File: src/rtl/video_timing_gen.sv
// Raster timing generator: pixel coordinates plus blank/hsync/vsync, with the
// sync/blank group delayed to line up with the upstream pixel read latency.
module video_timing_gen #(
  parameter int H_ACTIVE  = 640,
  parameter int H_FP      = 16,
  parameter int H_SYNC    = 96,
  parameter int H_BP      = 48,
  parameter int V_ACTIVE  = 480,
  parameter int V_FP      = 10,
  parameter int V_SYNC    = 2,
  parameter int V_BP      = 33,
  parameter int HSYNC_POL = 0,
  parameter int VSYNC_POL = 0,
  parameter int PIPE_DLY  = 2
) (
  input  logic        clk,
  input  logic        rst,
  output logic [10:0] x_out,
  output logic [10:0] y_out,
  output logic        active_out,
  output logic        line_start_out,
  output logic        frame_start_out,
  output logic        blank_out,
  output logic        hsync_out,
  output logic        vsync_out
);

  localparam int H_TOTAL = H_ACTIVE + H_FP + H_SYNC + H_BP;
  localparam int V_TOTAL = V_ACTIVE + V_FP + V_SYNC + V_BP;

  if (H_TOTAL > 2048 || V_TOTAL > 2048 ||
      H_ACTIVE < 1 || H_FP < 1 || H_SYNC < 1 || H_BP < 1 ||
      V_ACTIVE < 1 || V_FP < 1 || V_SYNC < 1 || V_BP < 1 ||
      PIPE_DLY < 0 || PIPE_DLY > 8) begin : g_param_err
    $error("video_timing_gen: illegal timing parameters");
  end

  // Phase lengths minus one: the phase counter runs down to zero.
  localparam logic [10:0] H_ACT_M1 = 11'(H_ACTIVE - 1);
  localparam logic [10:0] H_FP_M1  = 11'(H_FP - 1);
  localparam logic [10:0] H_SY_M1  = 11'(H_SYNC - 1);
  localparam logic [10:0] H_BP_M1  = 11'(H_BP - 1);
  localparam logic [10:0] V_ACT_M1 = 11'(V_ACTIVE - 1);
  localparam logic [10:0] V_FP_M1  = 11'(V_FP - 1);
  localparam logic [10:0] V_SY_M1  = 11'(V_SYNC - 1);
  localparam logic [10:0] V_BP_M1  = 11'(V_BP - 1);
  localparam logic        HS_ON    = 1'(HSYNC_POL);
  localparam logic        VS_ON    = 1'(VSYNC_POL);

  typedef enum logic [1:0] {H_ACT, H_FRONT, H_SYNC_S, H_BACK} h_state_t;
  typedef enum logic [1:0] {V_ACT, V_FRONT, V_SYNC_S, V_BACK} v_state_t;

  h_state_t    h_state;
  v_state_t    v_state;
  logic [10:0] h_phase, v_phase;
  logic [10:0] h_cnt, v_cnt;
  logic        h_end, v_end, act;

  logic [PIPE_DLY:0] blank_pipe, hs_pipe, vs_pipe;

  assign h_end = (h_state == H_BACK) && (h_phase == '0);
  assign v_end = (v_state == V_BACK) && (v_phase == '0);
  assign act   = (h_state == H_ACT) && (v_state == V_ACT);

  always_ff @(posedge clk) begin
    if (rst) begin
      h_cnt   <= '0;
      v_cnt   <= '0;
      h_state <= H_ACT;
      h_phase <= H_ACT_M1;
      v_state <= V_ACT;
      v_phase <= V_ACT_M1;
    end else begin
      h_cnt <= h_end ? '0 : h_cnt + 11'd1;
      if (h_phase == '0) begin
        case (h_state)
          H_ACT:    begin h_state <= H_FRONT;  h_phase <= H_FP_M1;  end
          H_FRONT:  begin h_state <= H_SYNC_S; h_phase <= H_SY_M1;  end
          H_SYNC_S: begin h_state <= H_BACK;   h_phase <= H_BP_M1;  end
          default:  begin h_state <= H_ACT;    h_phase <= H_ACT_M1; end
        endcase
      end else begin
        h_phase <= h_phase - 11'd1;
      end
      // Vertical side only moves on the last pixel of a line.
      if (h_end) begin
        v_cnt <= v_end ? '0 : v_cnt + 11'd1;
        if (v_phase == '0) begin
          case (v_state)
            V_ACT:    begin v_state <= V_FRONT;  v_phase <= V_FP_M1;  end
            V_FRONT:  begin v_state <= V_SYNC_S; v_phase <= V_SY_M1;  end
            V_SYNC_S: begin v_state <= V_BACK;   v_phase <= V_BP_M1;  end
            default:  begin v_state <= V_ACT;    v_phase <= V_ACT_M1; end
          endcase
        end else begin
          v_phase <= v_phase - 11'd1;
        end
      end
    end
  end

  // Stage 0 is aligned with x_out; stage PIPE_DLY drives the pins.
  always_ff @(posedge clk) begin
    if (rst) begin
      x_out           <= '0;
      y_out           <= '0;
      active_out      <= 1'b0;
      line_start_out  <= 1'b0;
      frame_start_out <= 1'b0;
      blank_pipe      <= '1;
      hs_pipe         <= {(PIPE_DLY+1){~HS_ON}};
      vs_pipe         <= {(PIPE_DLY+1){~VS_ON}};
    end else begin
      x_out           <= h_cnt;
      y_out           <= v_cnt;
      active_out      <= act;
      line_start_out  <= (h_cnt == '0);
      frame_start_out <= (h_cnt == '0) && (v_cnt == '0);
      blank_pipe[0]   <= ~act;
      hs_pipe[0]      <= (h_state == H_SYNC_S) ? HS_ON : ~HS_ON;
      vs_pipe[0]      <= (v_state == V_SYNC_S) ? VS_ON : ~VS_ON;
      for (int i = 1; i <= PIPE_DLY; i++) begin
        blank_pipe[i] <= blank_pipe[i-1];
        hs_pipe[i]    <= hs_pipe[i-1];
        vs_pipe[i]    <= vs_pipe[i-1];
      end
    end
  end

  assign blank_out = blank_pipe[PIPE_DLY];
  assign hsync_out = hs_pipe[PIPE_DLY];
  assign vsync_out = vs_pipe[PIPE_DLY];

endmodule

File: config.mk
export PLATFORM = ihp-sg13g2
export DESIGN_NAME = video_timing_gen
export DESIGN_NICKNAME = d
export VERILOG_FILES = /design/src/rtl/video_timing_gen.sv
export SDC_FILE = /design/constraint.sdc
export NUM_CORES = 1
export LEC_CHECK = 0
export BUFFER_PORTS_ARGS = -buffer_cell sg13g2_buf_2
export CORE_MARGIN = 17
export CORE_UTILIZATION = 60
export CTS_BUF_LIST = sg13g2_buf_2 sg13g2_buf_4 sg13g2_buf_8
export DETAILED_ROUTE_END_ITERATION = 7
export GPL_TIMING_DRIVEN = 0
export HOLD_SLACK_MARGIN = 0.12
export PLACE_DENSITY = 0.83
export SYNTH_ARGS = -nofsm -noshare
export SYNTH_HDL_FRONTEND = slang
export SYNTH_SLANG_ARGS = --single-unit
File: constraint.sdc
create_clock -name clk -period 1.46 [get_ports clk]
set_input_delay 0.219 -clock clk [delete_from_list [all_inputs] [get_ports clk]]
set_output_delay 0.219 -clock clk [all_outputs]
set_load 0.01 [all_outputs]
[Yosys cells after proc, flatten, opt, wreduce, memory -nomap -nowiden]
Cells that the tools add are included.
Storage, ports and cells
  register bits after elaboration: 82
  latch bits: 0
  RAM bits: 0
  ROM bits: 0
  input port bits: 2
  output and inout port bits: 28
  word-level logic and storage cells: 46
  memories kept: 0
Operators by class
  add/subtract/negate cells: 4
  $mul: 0
  divide/modulo/power cells: 0
  $lt $le $gt $ge: 0
  eq/ne operators: 6
  shift-type cells: 0
  mux-type cells: 9
  bitwise operators: 1
  reductions and logical operators: 12
Operator list (number)
  zero test 11 bit: 4
  two-way mux 11 bit: 3
  one-hot mux 10 bit (3 select lines): 1
  one-hot mux 9 bit (3 select lines): 1
  adder 11 x 1 -> 11 bit, second input constant: 2
  subtractor 11 x 1 -> 11 bit, second input constant: 2
  one-hot mux 2 bit (3 select lines): 2
  equality test 2 bit, second input constant: 4
  equality test 2 x 1 -> 1 bit, second input constant: 2
  logical AND 1 bit: 4
  zero test 2 bit: 2
  two-way mux 1 bit: 2
  AND reduction 2 bit: 1
  OR reduction 2 bit: 1
  inverter 1 bit: 1

[Logic depth before layout (Yosys ltp)]
Gate-level depths: netlist of run 1.
  depth in word-level cells: 3
  gate-level depth with buffers: 7
  depth with buffers taken out: 5

[Worst setup path before layout of run 1]
Ideal clock, no wire load.
  kind: flip-flop to flip-flop
  start point: register v_phase[0]
  end point: register v_cnt[8]
  library setup time: 0.125 ns
  arrival: 1.150 ns
  data required time: 1.335 ns
  path slack: 0.185 ns
  cell stages (with the launch flop): 8
  buffers on the path: 2
  clock period less this slack: 1.275 ns
  cells stage by stage: dfrbpq_1 -> or4_1 -> buf_4 -> nor4_2 -> buf_8 -> a21oi_1 -> o21ai_1 -> a21oi_1
On the way
  longest elaborated chain between the ends: 3
RTL lines
  start, declared: RTL line 55  | logic [10:0] h_phase, v_phase;
  start signal, assigned: RTL line 96  | v_phase <= v_phase - 11'd1;
  zero test 11 bit: RTL line 62  | assign v_end = (v_state == V_BACK) && (v_phase == '0);
  logical AND 1 bit: RTL line 62
  two-way mux 11 bit: RTL line 87  | v_cnt <= v_end ? '0 : v_cnt + 11'd1;
  end signal, assigned: RTL line 87
  end, declared: RTL line 56  | logic [10:0] h_cnt, v_cnt;
No other way between the ends.
A chain may end at the register's enable or synchronous reset.

[Worst setup path in the final report of run 1]
Ends and elaborated chain as after synthesis.

==> summary.txt, run 1 <==
Synth
  – Cells after Synth: 342
  – Synthesized area per cell: 19.26 um2
  – Yosys warns: 1
  – Register area share after synthesis: 60.98%
  – Mapped cell area: 0.006588 mm2
  – Cell variety after synth: 33
  – #FFs+latches synth: 82
  – Top cell type's share of synthesized area: 60.98%
  – Cell taking the most area after synthesis: dfrbpq_1
  – Synth top area cells: dfrbpq_1 61%, nor2_1 3.9%, o21ai_1 3.9%, a21oi_1 2.9%, nor2b_1 2.6%

Worst setup path
  – Crit-path cells: or4_1 > buf_4 > nor4_2 > buf_8 > buf_2 > a21oi_1 > o21ai_1 > a21oi_1
  – WP data arrival: 1.56 ns
  – Critical path's slowest cell: or4_1
  – CP peak stage delay: 0.22 ns
  – CP Capture Type: register
  – Req. time, crit path: 1.66 ns
  – Critical Path Most Common Cell: a21oi_1
  – CP Class: register to register
  – CP Max Fanout: 8
  – CP Launch Type: register

STA
  – Final setup skew: 0.008721 ns
  – Final hold viol count: 0
  – Min Hold Slack: 0.2821 ns
  – Final WS setup: 0.1051 ns
  – Worst-Margin Slew: 0.2783 ns
  – Pins over their fanout limit: 1
  – Headroom to the max-slew limit: 88.90%
  – Max Freq: 738.1 MHz
  – Max-slew violations: 0
  – Count of final setup violators: 0
  – Setup TNS: 0 ns
  – Minimum clock period: 1.355 ns
  – Crit share post-route: 92.80%

Clock network
  – CTS tree: built
  – Sinks on Clock Net: 82
  – CTS Buf Count: 17
  – H-tree depth: 4
  – Clock slew at the register clock pins of the worst setup and hold paths: 0.03 ns
  – Clock root cell: buf_4
  – Worst skew pair latency: 0.34 ns
  – Clock buffer depth: 2

Floorplan
  – Ports: 30
  – DIE WIDTH: 138.8 um
  – Die H: 138.8 um
  – Initial core utilization: 61.97%
  – Tap Cells: 0
  – Die area: 0.01926 mm2
  – Core Area: 0.01063 mm2
  – Placement Rows: 27

Layout
  – Non-Filler Instances: 507
  – Layout cell share with drive strength beyond 1: 14.20%
  – Final #Nets: 497
  – Commonest non-fill, non-tap cells in the layout: 82 x tiehi, 80 x dfrbpq_1, 35 x nor2_1
  – Antenna cells: 0
  – P&R area growth vs syn: 23.57%
  – Commonest non-fill, non-tap cell in the layout: tiehi

Placement
  – Placed instance count: 465
  – RePlAce Congestion: 0.4602
  – IO Port Bufs: 28
  – Place WS: -0.2969 ns
  – Final HPWL DP: 7719 um

GRT
  – GRT overflow: 0
  – Global Route Usage Sum: 7.730%
  – Largest net degree at the start of global routing: 17
  – First-pass GRT wire length: 16930 um
  – Initial antenna violation count: 0
  – Number of global-route vias before repair: 2729

Run status
  – Status: complete, but fails checks
  – Failing checks: max-fanout violations

Routing
  – Vias per inst: 5.353
  – Drt pass-1 iters: 4
  – Metal2 WL: 6032 um
  – Routed Antenna Nets: 0
  – DRC Markers: 0
  – DR iter-0 viols: 237
  – Total number of vias: 2714
  – Routed len/inst: 20.37 um
  – Metal4 Wirelength: 370 um
  – Metal3 wire len: 3927 um
  – WL final: 10330 um

Power
  – Pleak: 0.2018 uW
  – PD cells: 556.0 mW/mm2
  – Maximum VDD drop: 5.024 mV

Hold path
  – Hold Crit Class: register to register

Job
  – Max-cap violation count: 0
[synthesized netlist by cell type]
master	instances
nand2b_1	3
buf_1	6
and3_1	2
dfrbpq_1	82
nor2b_1	19
mux2_1	2
tiehi	1
xor2_1	11
nor4_2	4
nor3_1	14
xnor2_1	6
a21oi_1	21
a22oi_1	2
nand4_1	9
o21ai_1	28
nand3_1	11
buf_4	3
nor2_1	35
or4_2	2
buf_8	3
inv_1	10
a21o_1	1
or3_2	2
and4_2	1
nor2_2	1
and4_1	1
or2_1	12
and2_1	5
or4_1	6
nand3b_1	9
nand2_1	23
nor4_1	5
buf_2	2
[flip-flops by register name (all words and copies together) (netlist names)]
signal / cells
active_out: 1
frame_start_out: 1
blank_pipe: 3
hs_pipe: 3
y_out: 11
h_cnt: 11
x_out: 11
h_state: 2
v_cnt: 11
vs_pipe: 3
h_phase: 11
line_start_out: 1
v_phase: 11
v_state: 2
[power breakdown]
part           switching, uW  internal (uW)
clock                    582            854
combinational           64.9           31.4
sequential              13.5           2980
[final cells by class]
cell class	count	area (um2)
Multi-Input combinational cell	235	2341
Inverter	10	54.43
Sequential cell	82	4021
Tie cell	82	595.1
Clock buffer	17	391.9
Clock inverter	14	76.20
Fill cell	452	2489
Buffer	13	181.4
Timing Repair Buffer	54	480.8
[critical path, delay by kind of cell, from the launching register on]
| kind | cells | cell delay (ns) |
|---|---|---|
| buffers and inverters | 3 | 0.35 |
| AND/OR/NAND/NOR | 2 | 0.40 |
| AO/OA/AOI/OAI | 3 | 0.27 |
| flip-flops | 1 | 0.21 |
[routing by layer]
metal	GRT usage [%]	vias up	share of wire, %
Metal1	-	1483	-
Metal2	21.80	1157	58
Metal3	10.57	74	38
Metal4	0	0	3.6
Metal5	0	-	0
[timing repair]
action                                  4_1_cts  5_1_grt
hold buffers                                  0        1
gates resized for setup                       4       10
pin swaps                                     4        6
setup buffers                                 5        6
endpoints found under the setup margin       28       25
hold endpoints to repair                      0        2
[kinds of logic after synthesis]
logic type	Yosys count	synth area share [%]
compound gates	52	7.270
other cells	1	0.1102
buf+inv	24	3.498
mux	2	0.5508
flops	82	60.98
xor+xnor	17	3.746
simple gates	164	23.85
[through the flow]
step	total power [uW]	cell area (um2)	utilization, %
final	4527	8141	76.58
after global routing	4665	8141	76.58
after CTS	4546	8049	75.71
after detailed placement	3114	7532	70.85
after global placement	3104	7430	69.89
after floorplan	3082	7176	-
[final timing paths]
path	depth (start not counted)	slack (ns)	from	endpoint
max	8	0.11	v_phase[0]$_SDFFE_PP1P_	v_cnt[8]$_SDFFE_PP0P_
min	1	0.28	blank_pipe[1]$_SDFF_PP1_	blank_pipe[2]$_SDFF_PP1_
max reg2reg	8	0.11	v_phase[0]$_SDFFE_PP1P_	v_cnt[8]$_SDFFE_PP0P_
min reg2reg	1	0.28	blank_pipe[1]$_SDFF_PP1_	blank_pipe[2]$_SDFF_PP1_
Note: power is estimated with default switching activity, not from simulation.
==> run 2, diff against run 1 <==
- PLACE_DENSITY: 0.83 -> default
- PLACE_DENSITY_LB_ADDON: default -> 0.1
==> summary.txt, run 2 (same netlist as run 1, synthesis figures left out) <==
Hold path
  – Hold_sp: hs_pipe[1]$_SDFF_PP1_
  – Hold Crit Class: register to register
  – WHS Path Cells: 1
  – Hold endpoint: hs_pipe[2]$_SDFF_PP1_

Power
  – PD cells: 559.8 mW/mm2
  – Switching power: 657.1 uW
  – Comb power frac: 2.1%
  – Net Sw Frac: 14.53%
  – Part of the power in registers: 66.2%
  – Pint: 3865 uW
  – Clock network power share: 31.7%
  – Pleak: 0.2078 uW
  – Maximum VDD drop: 7.147 mV
  – Tot Pwr: 4522 uW

STA
  – Final hold viol count: 0
  – Count of final setup violators: 0
  – Min Hold Slack: 0.2809 ns
  – Max Freq: 726.3 MHz
  – Setup TNS: 0 ns
  – Crit share post-route: 94.30%
  – Max-slew violations: 0
  – Final WS setup: 0.08325 ns
  – Final setup skew: 0.005714 ns
  – Pins over their fanout limit: 1
  – Worst-Margin Slew: 0.2952 ns
  – Unrepaired setup endpoints after global routing: false
  – Headroom to the max-slew limit: 88.23%
  – Minimum clock period: 1.377 ns

Floorplan
  – DIE WIDTH: 138.8 um
  – Ports: 30
  – Initial core utilization: 61.97%
  – Tap Cells: 0
  – Placement Rows: 27
  – Die area: 0.01926 mm2
  – Die H: 138.8 um
  – Core Area: 0.01063 mm2

Placement
  – Placed instance count: 465
  – Place WS: -0.2605 ns
  – IO Port Bufs: 28
  – RePlAce Congestion: 0.4570
  – Final HPWL DP: 7463 um

Layout
  – Non-Filler Instances: 502
  – Area of the multi-input gates: 0.002341 mm2
  – Commonest non-fill, non-tap cells in the layout: 82 x dfrbpq_1, 82 x tiehi, 36 x buf_2
  – Layout cell share with drive strength beyond 1: 14.14%
  – Reg area: 0.004017 mm2
  – P&R area growth vs syn: 22.61%
  – Final #Nets: 492
  – Antenna cells: 0
  – Fillers: 438

Worst setup path
  – Register-to-Register Path Depth: 7
  – Worst r2r dst: v_phase[0]$_SDFFE_PP1P_
  – CP Max Fanout: 8
  – CP Class: register to register
  – WP data arrival: 1.59 ns
  – Req. time, crit path: 1.68 ns
  – Reg2reg start: v_phase[0]$_SDFFE_PP1P_
  – CP Launch Type: register
  – CP Capture Type: register
  – FF-to-FF setup slack: 0.08 ns

GRT
  – Number of global-route vias before repair: 2706
  – Initial antenna violation count: 0
  – Global Route Usage Sum: 7.557%
  – Largest net degree at the start of global routing: 17
  – First-pass GRT wire length: 16490 um
  – GRT overflow: 0

Clock network
  – Clock buffer depth: 2
  – Clock slew at the register clock pins of the worst setup and hold paths: 0.03 ns
  – Clock root cell: buf_4
  – H-tree depth: 4
  – CTS tree: built
  – Sinks on Clock Net: 82
  – Worst skew pair latency: 0.33 ns
  – CTS Buf Count: 17

Routing
  – WL final: 10030 um
  – Routed Antenna Nets: 0
  – Total number of vias: 2628
  – DRC Markers: 0
  – Vias per inst: 5.235
  – Drt pass-1 iters: 4
  – DR iter-0 viols: 133
  – Routed len/inst: 19.97 um

Run status
  – Failing checks: max-fanout violations
  – Status: complete, but fails checks

Job
  – Max-cap violation count: 0
-- run 2: cell count changes in the layout (fill, tap and decap cells not counted), sizes merged --
cell,before,now
buf,83,78
-- run 2: layout make-up --
cell class	count	share of cell area (%)
inverters	10	0.6739
clock inverters	14	0.9434
flip-flops and latches	82	49.73
clock buffers	17	4.852
multi-input cells	235	28.98
plain buffers	14	2.179
repair buffers	48	5.279
tie cells	82	7.367
-- run 2: worst max-delay path: stages (launching register included) --
cell and delay [ns]:
dfrbpq_1 0.22, or4_1 0.23, buf_4 0.10, nor4_2 0.15, buf_1 0.21, and2_1 0.15, a22oi_1 0.08, a21o_1 0.13
-- run 2: worst max-delay path by stage --
stage,cells past startpoint,from,to
5_1_grt,8,v_phase[0]$_SDFFE_PP1P_,v_cnt[10]$_SDFFE_PP0P_
2_1_floorplan,7,v_phase[0]$_SDFFE_PP1P_,v_cnt[8]$_SDFFE_PP0P_
3_5_place_dp,8,h_phase[0]$_SDFF_PP1_,v_phase[4]$_SDFFE_PP1P_
3_3_place_gp,6,h_phase[0]$_SDFF_PP1_,v_cnt[8]$_SDFFE_PP0P_
4_1_cts,8,h_phase[1]$_SDFF_PP1_,h_cnt[8]$_SDFF_PP0_
6_report,7,v_phase[0]$_SDFFE_PP1P_,v_phase[0]$_SDFFE_PP1P_
-- run 2: power by group through the flow --
stage | clock network (uW) | registers [uW] | logic, uW
after floorplan | 0 | 3020 | 59.2
after global placement | 0 | 3020 | 83.1
after detailed placement | 0 | 3020 | 90.1
after CTS | 1470 | 2990 | 92.4
after global routing | 1570 | 2990 | 110
final | 1430 | 2990 | 95.4
-- run 2: through the flow --
stage               util (%)  cell area [um2]
finish                 75.99             8078
global route           75.99             8078
CTS                    75.85             8063
detailed placement     70.85             7532
global placement       69.89             7430
floorplan                  -             7176
-- run 2: per-layer routing --
layer	routed length, um	track usage [%]	part of all wire (%)
Metal2	5834	20.20	58
Metal3	3935	11.17	39
Metal4	256	0	2.6
Metal5	0	0	0
-- run 2: repair_timing --
item | in CTS | in global routing
endpoints found under the hold margin | 1 | 0
endpoints found under the setup margin | 30 | 22
resized for setup | 3 | 6
setup buffers | 5 | 0
hold buffers | 1 | 0
pin swaps | 4 | 2
==> run 3, diff against run 2 <==
- CTS_BUF_LIST: sg13g2_buf_2 sg13g2_buf_4 sg13g2_buf_8 -> default
- PLACE_DENSITY: default -> 0.89
- PLACE_DENSITY_LB_ADDON: 0.1 -> default
- clock period: 1.46 -> 1.6 ns (I/O delays scaled with it)
==> summary.txt, run 3 (same netlist as run 1, synthesis figures left out) <==
Run status
  – Status: complete, but fails checks
  – Failing checks: max-fanout violations

Job
  – Max-cap violation count: 0

GRT
  – Global Route Usage Sum: 8.152%
  – Largest net degree at the start of global routing: 17
  – GRT overflow: 0
  – Busiest grt layer: Metal2
  – Initial antenna violation count: 0
  – First-pass GRT wire length: 17760 um
  – Number of global-route vias before repair: 2812
  – Metal2 GRT Util: 23.57%
  – GR Metal4 Demand/Resource: 0%
  – GR Layer Usage Metal3: 10.72%

Clock network
  – Hold_buf cts: 0
  – Clock root cell: buf_4
  – CTS tree: built
  – CTS Buf Count: 17
  – Worst skew pair latency: 0.33 ns
  – Clock buffer depth: 2
  – Sinks on Clock Net: 82
  – Clock slew at the register clock pins of the worst setup and hold paths: 0.04 ns
  – H-tree depth: 4

STA
  – Count of final setup violators: 0
  – Max Freq: 658.3 MHz
  – Pins over their fanout limit: 1
  – Crit share post-route: 94.94%
  – Minimum clock period: 1.519 ns
  – Final hold viol count: 0
  – Worst-Margin Slew: 0.3041 ns
  – Max-slew violations: 0
  – Unrepaired setup endpoints after global routing: false
  – Headroom to the max-slew limit: 87.87%
  – Final setup skew: 0.004242 ns

Worst setup path
  – Req. time, crit path: 1.80 ns
  – FF-to-FF setup slack: 0.08 ns
  – WP data arrival: 1.72 ns
  – CP Capture Type: register
  – CP Launch Type: register
  – CP Class: register to register
  – CP Max Fanout: 8

Routing
  – Vias per inst: 5.579
  – Routed Antenna Nets: 0
  – DR iter-0 viols: 222
  – DRC Markers: 0
  – WL final: 10550 um
  – Total number of vias: 2795
  – Drt pass-1 iters: 4
  – Routed len/inst: 21.05 um

Floorplan
  – Ports: 30
  – Initial core utilization: 61.97%
  – Die H: 138.8 um
  – Tap Cells: 0
  – Die area: 0.01926 mm2
  – Placement Rows: 27
  – Core Area: 0.01063 mm2
  – DIE WIDTH: 138.8 um

Hold path
  – Hold Crit Class: primary input to register

Layout
  – Fin area: 0.008050 mm2
  – Layout cell share with drive strength beyond 1: 13.57%
  – Fillers: 430
  – P&R area growth vs syn: 22.20%
  – Final #Nets: 491
  – Commonest non-fill, non-tap cells in the layout: 82 x dfrbpq_1, 82 x tiehi, 35 x nor2_1
  – Non-Filler Instances: 501
  – Antenna cells: 0

Power
  – PD cells: 513.9 mW/mm2
  – Pleak: 0.2109 uW
  – Maximum VDD drop: 6.265 mV
  – Tot Pwr: 4137 uW

Placement
  – Final HPWL DP: 7754 um
  – Placed instance count: 465
  – IO Port Bufs: 28
  – RePlAce Congestion: 0.4605
  – Dpl cell area: 0.007532 mm2
[run 3: cell count changes in the layout (fill, tap and decap cells not counted)]
| cell | change |
|---|---|
| buf_1 | +3 |
| buf_2 | -2 |
| buf_4 | -1 |
| dlygate4sd3_1 | -1 |
[run 3: critical path, stage by stage, from the launching register on]
cell and delay, ns:
dfrbpq_1 0.21, nor4_2 0.20, nand4_1 0.18, buf_4 0.12
buf_2 0.13, nor2_2 0.11, buf_2 0.15, nand4_1 0.15
a21oi_1 0.12
[run 3: final cells by class]
cell class	count	area, um2	area share (%)
inverter	10	54.43	0.6761
clock buffer	17	391.9	4.868
sequential	82	4017	49.90
buffer	14	176.0	2.186
clock inverter	14	76.20	0.9466
tie	82	595.1	7.392
multi-input combinational	235	2341	29.07
timing repair buffer	47	399.2	4.958
[run 3: layer usage]
layer	share of wire (%)	wire [um]	up-vias
Metal4	4.9	515	0
Metal1	-	-	1473
Metal3	38	3975	96
Metal5	0	0	-
Metal2	57	6056	1226
[run 3: power breakdown]
group	total [uW]	internal, uW	switching, uW
Clock	1320	780	540
Combinational	86.8	27.3	59.5
Sequential	2730	2720	12.3
Total	4140	3530	612
[run 3: what timing repair did]
action	4_1_cts	5_1_grt
setup buffers	4	1
endpoints found under the setup margin	22	18
resized for setup	2	3
pin swaps	3	1
gates cloned	0	0
[run 3: worst paths after layout]
path / from / end / cells past startpoint
setup / recovery: h_phase[1]$_SDFF_PP1_ / v_cnt[8]$_SDFFE_PP0P_ / 8
hold / removal: rst / h_phase[1]$_SDFF_PP1_ / 3
setup reg to reg: h_phase[1]$_SDFF_PP1_ / v_cnt[8]$_SDFFE_PP0P_ / 8
hold reg to reg: hs_pipe[0]$_SDFF_PP1_ / hs_pipe[1]$_SDFF_PP1_ / 1
[run 3: per-stage QoR]
stage / setup slack [ns] / hold slack, ns / util, % / setup TNS, ns
after detailed placement: -0.1456 / 0.2686 / 70.85 / -1.383
after CTS: 0.04888 / 0.1355 / 75.61 / 0
after global routing: 0.004806 / 0.1367 / 75.73 / 0
after floorplan: 0.3249 / 0.2662 / - / 0
after global placement: 0.1523 / 0.2683 / 69.89 / 0
final: 0.08095 / 0.1426 / 75.73 / 0
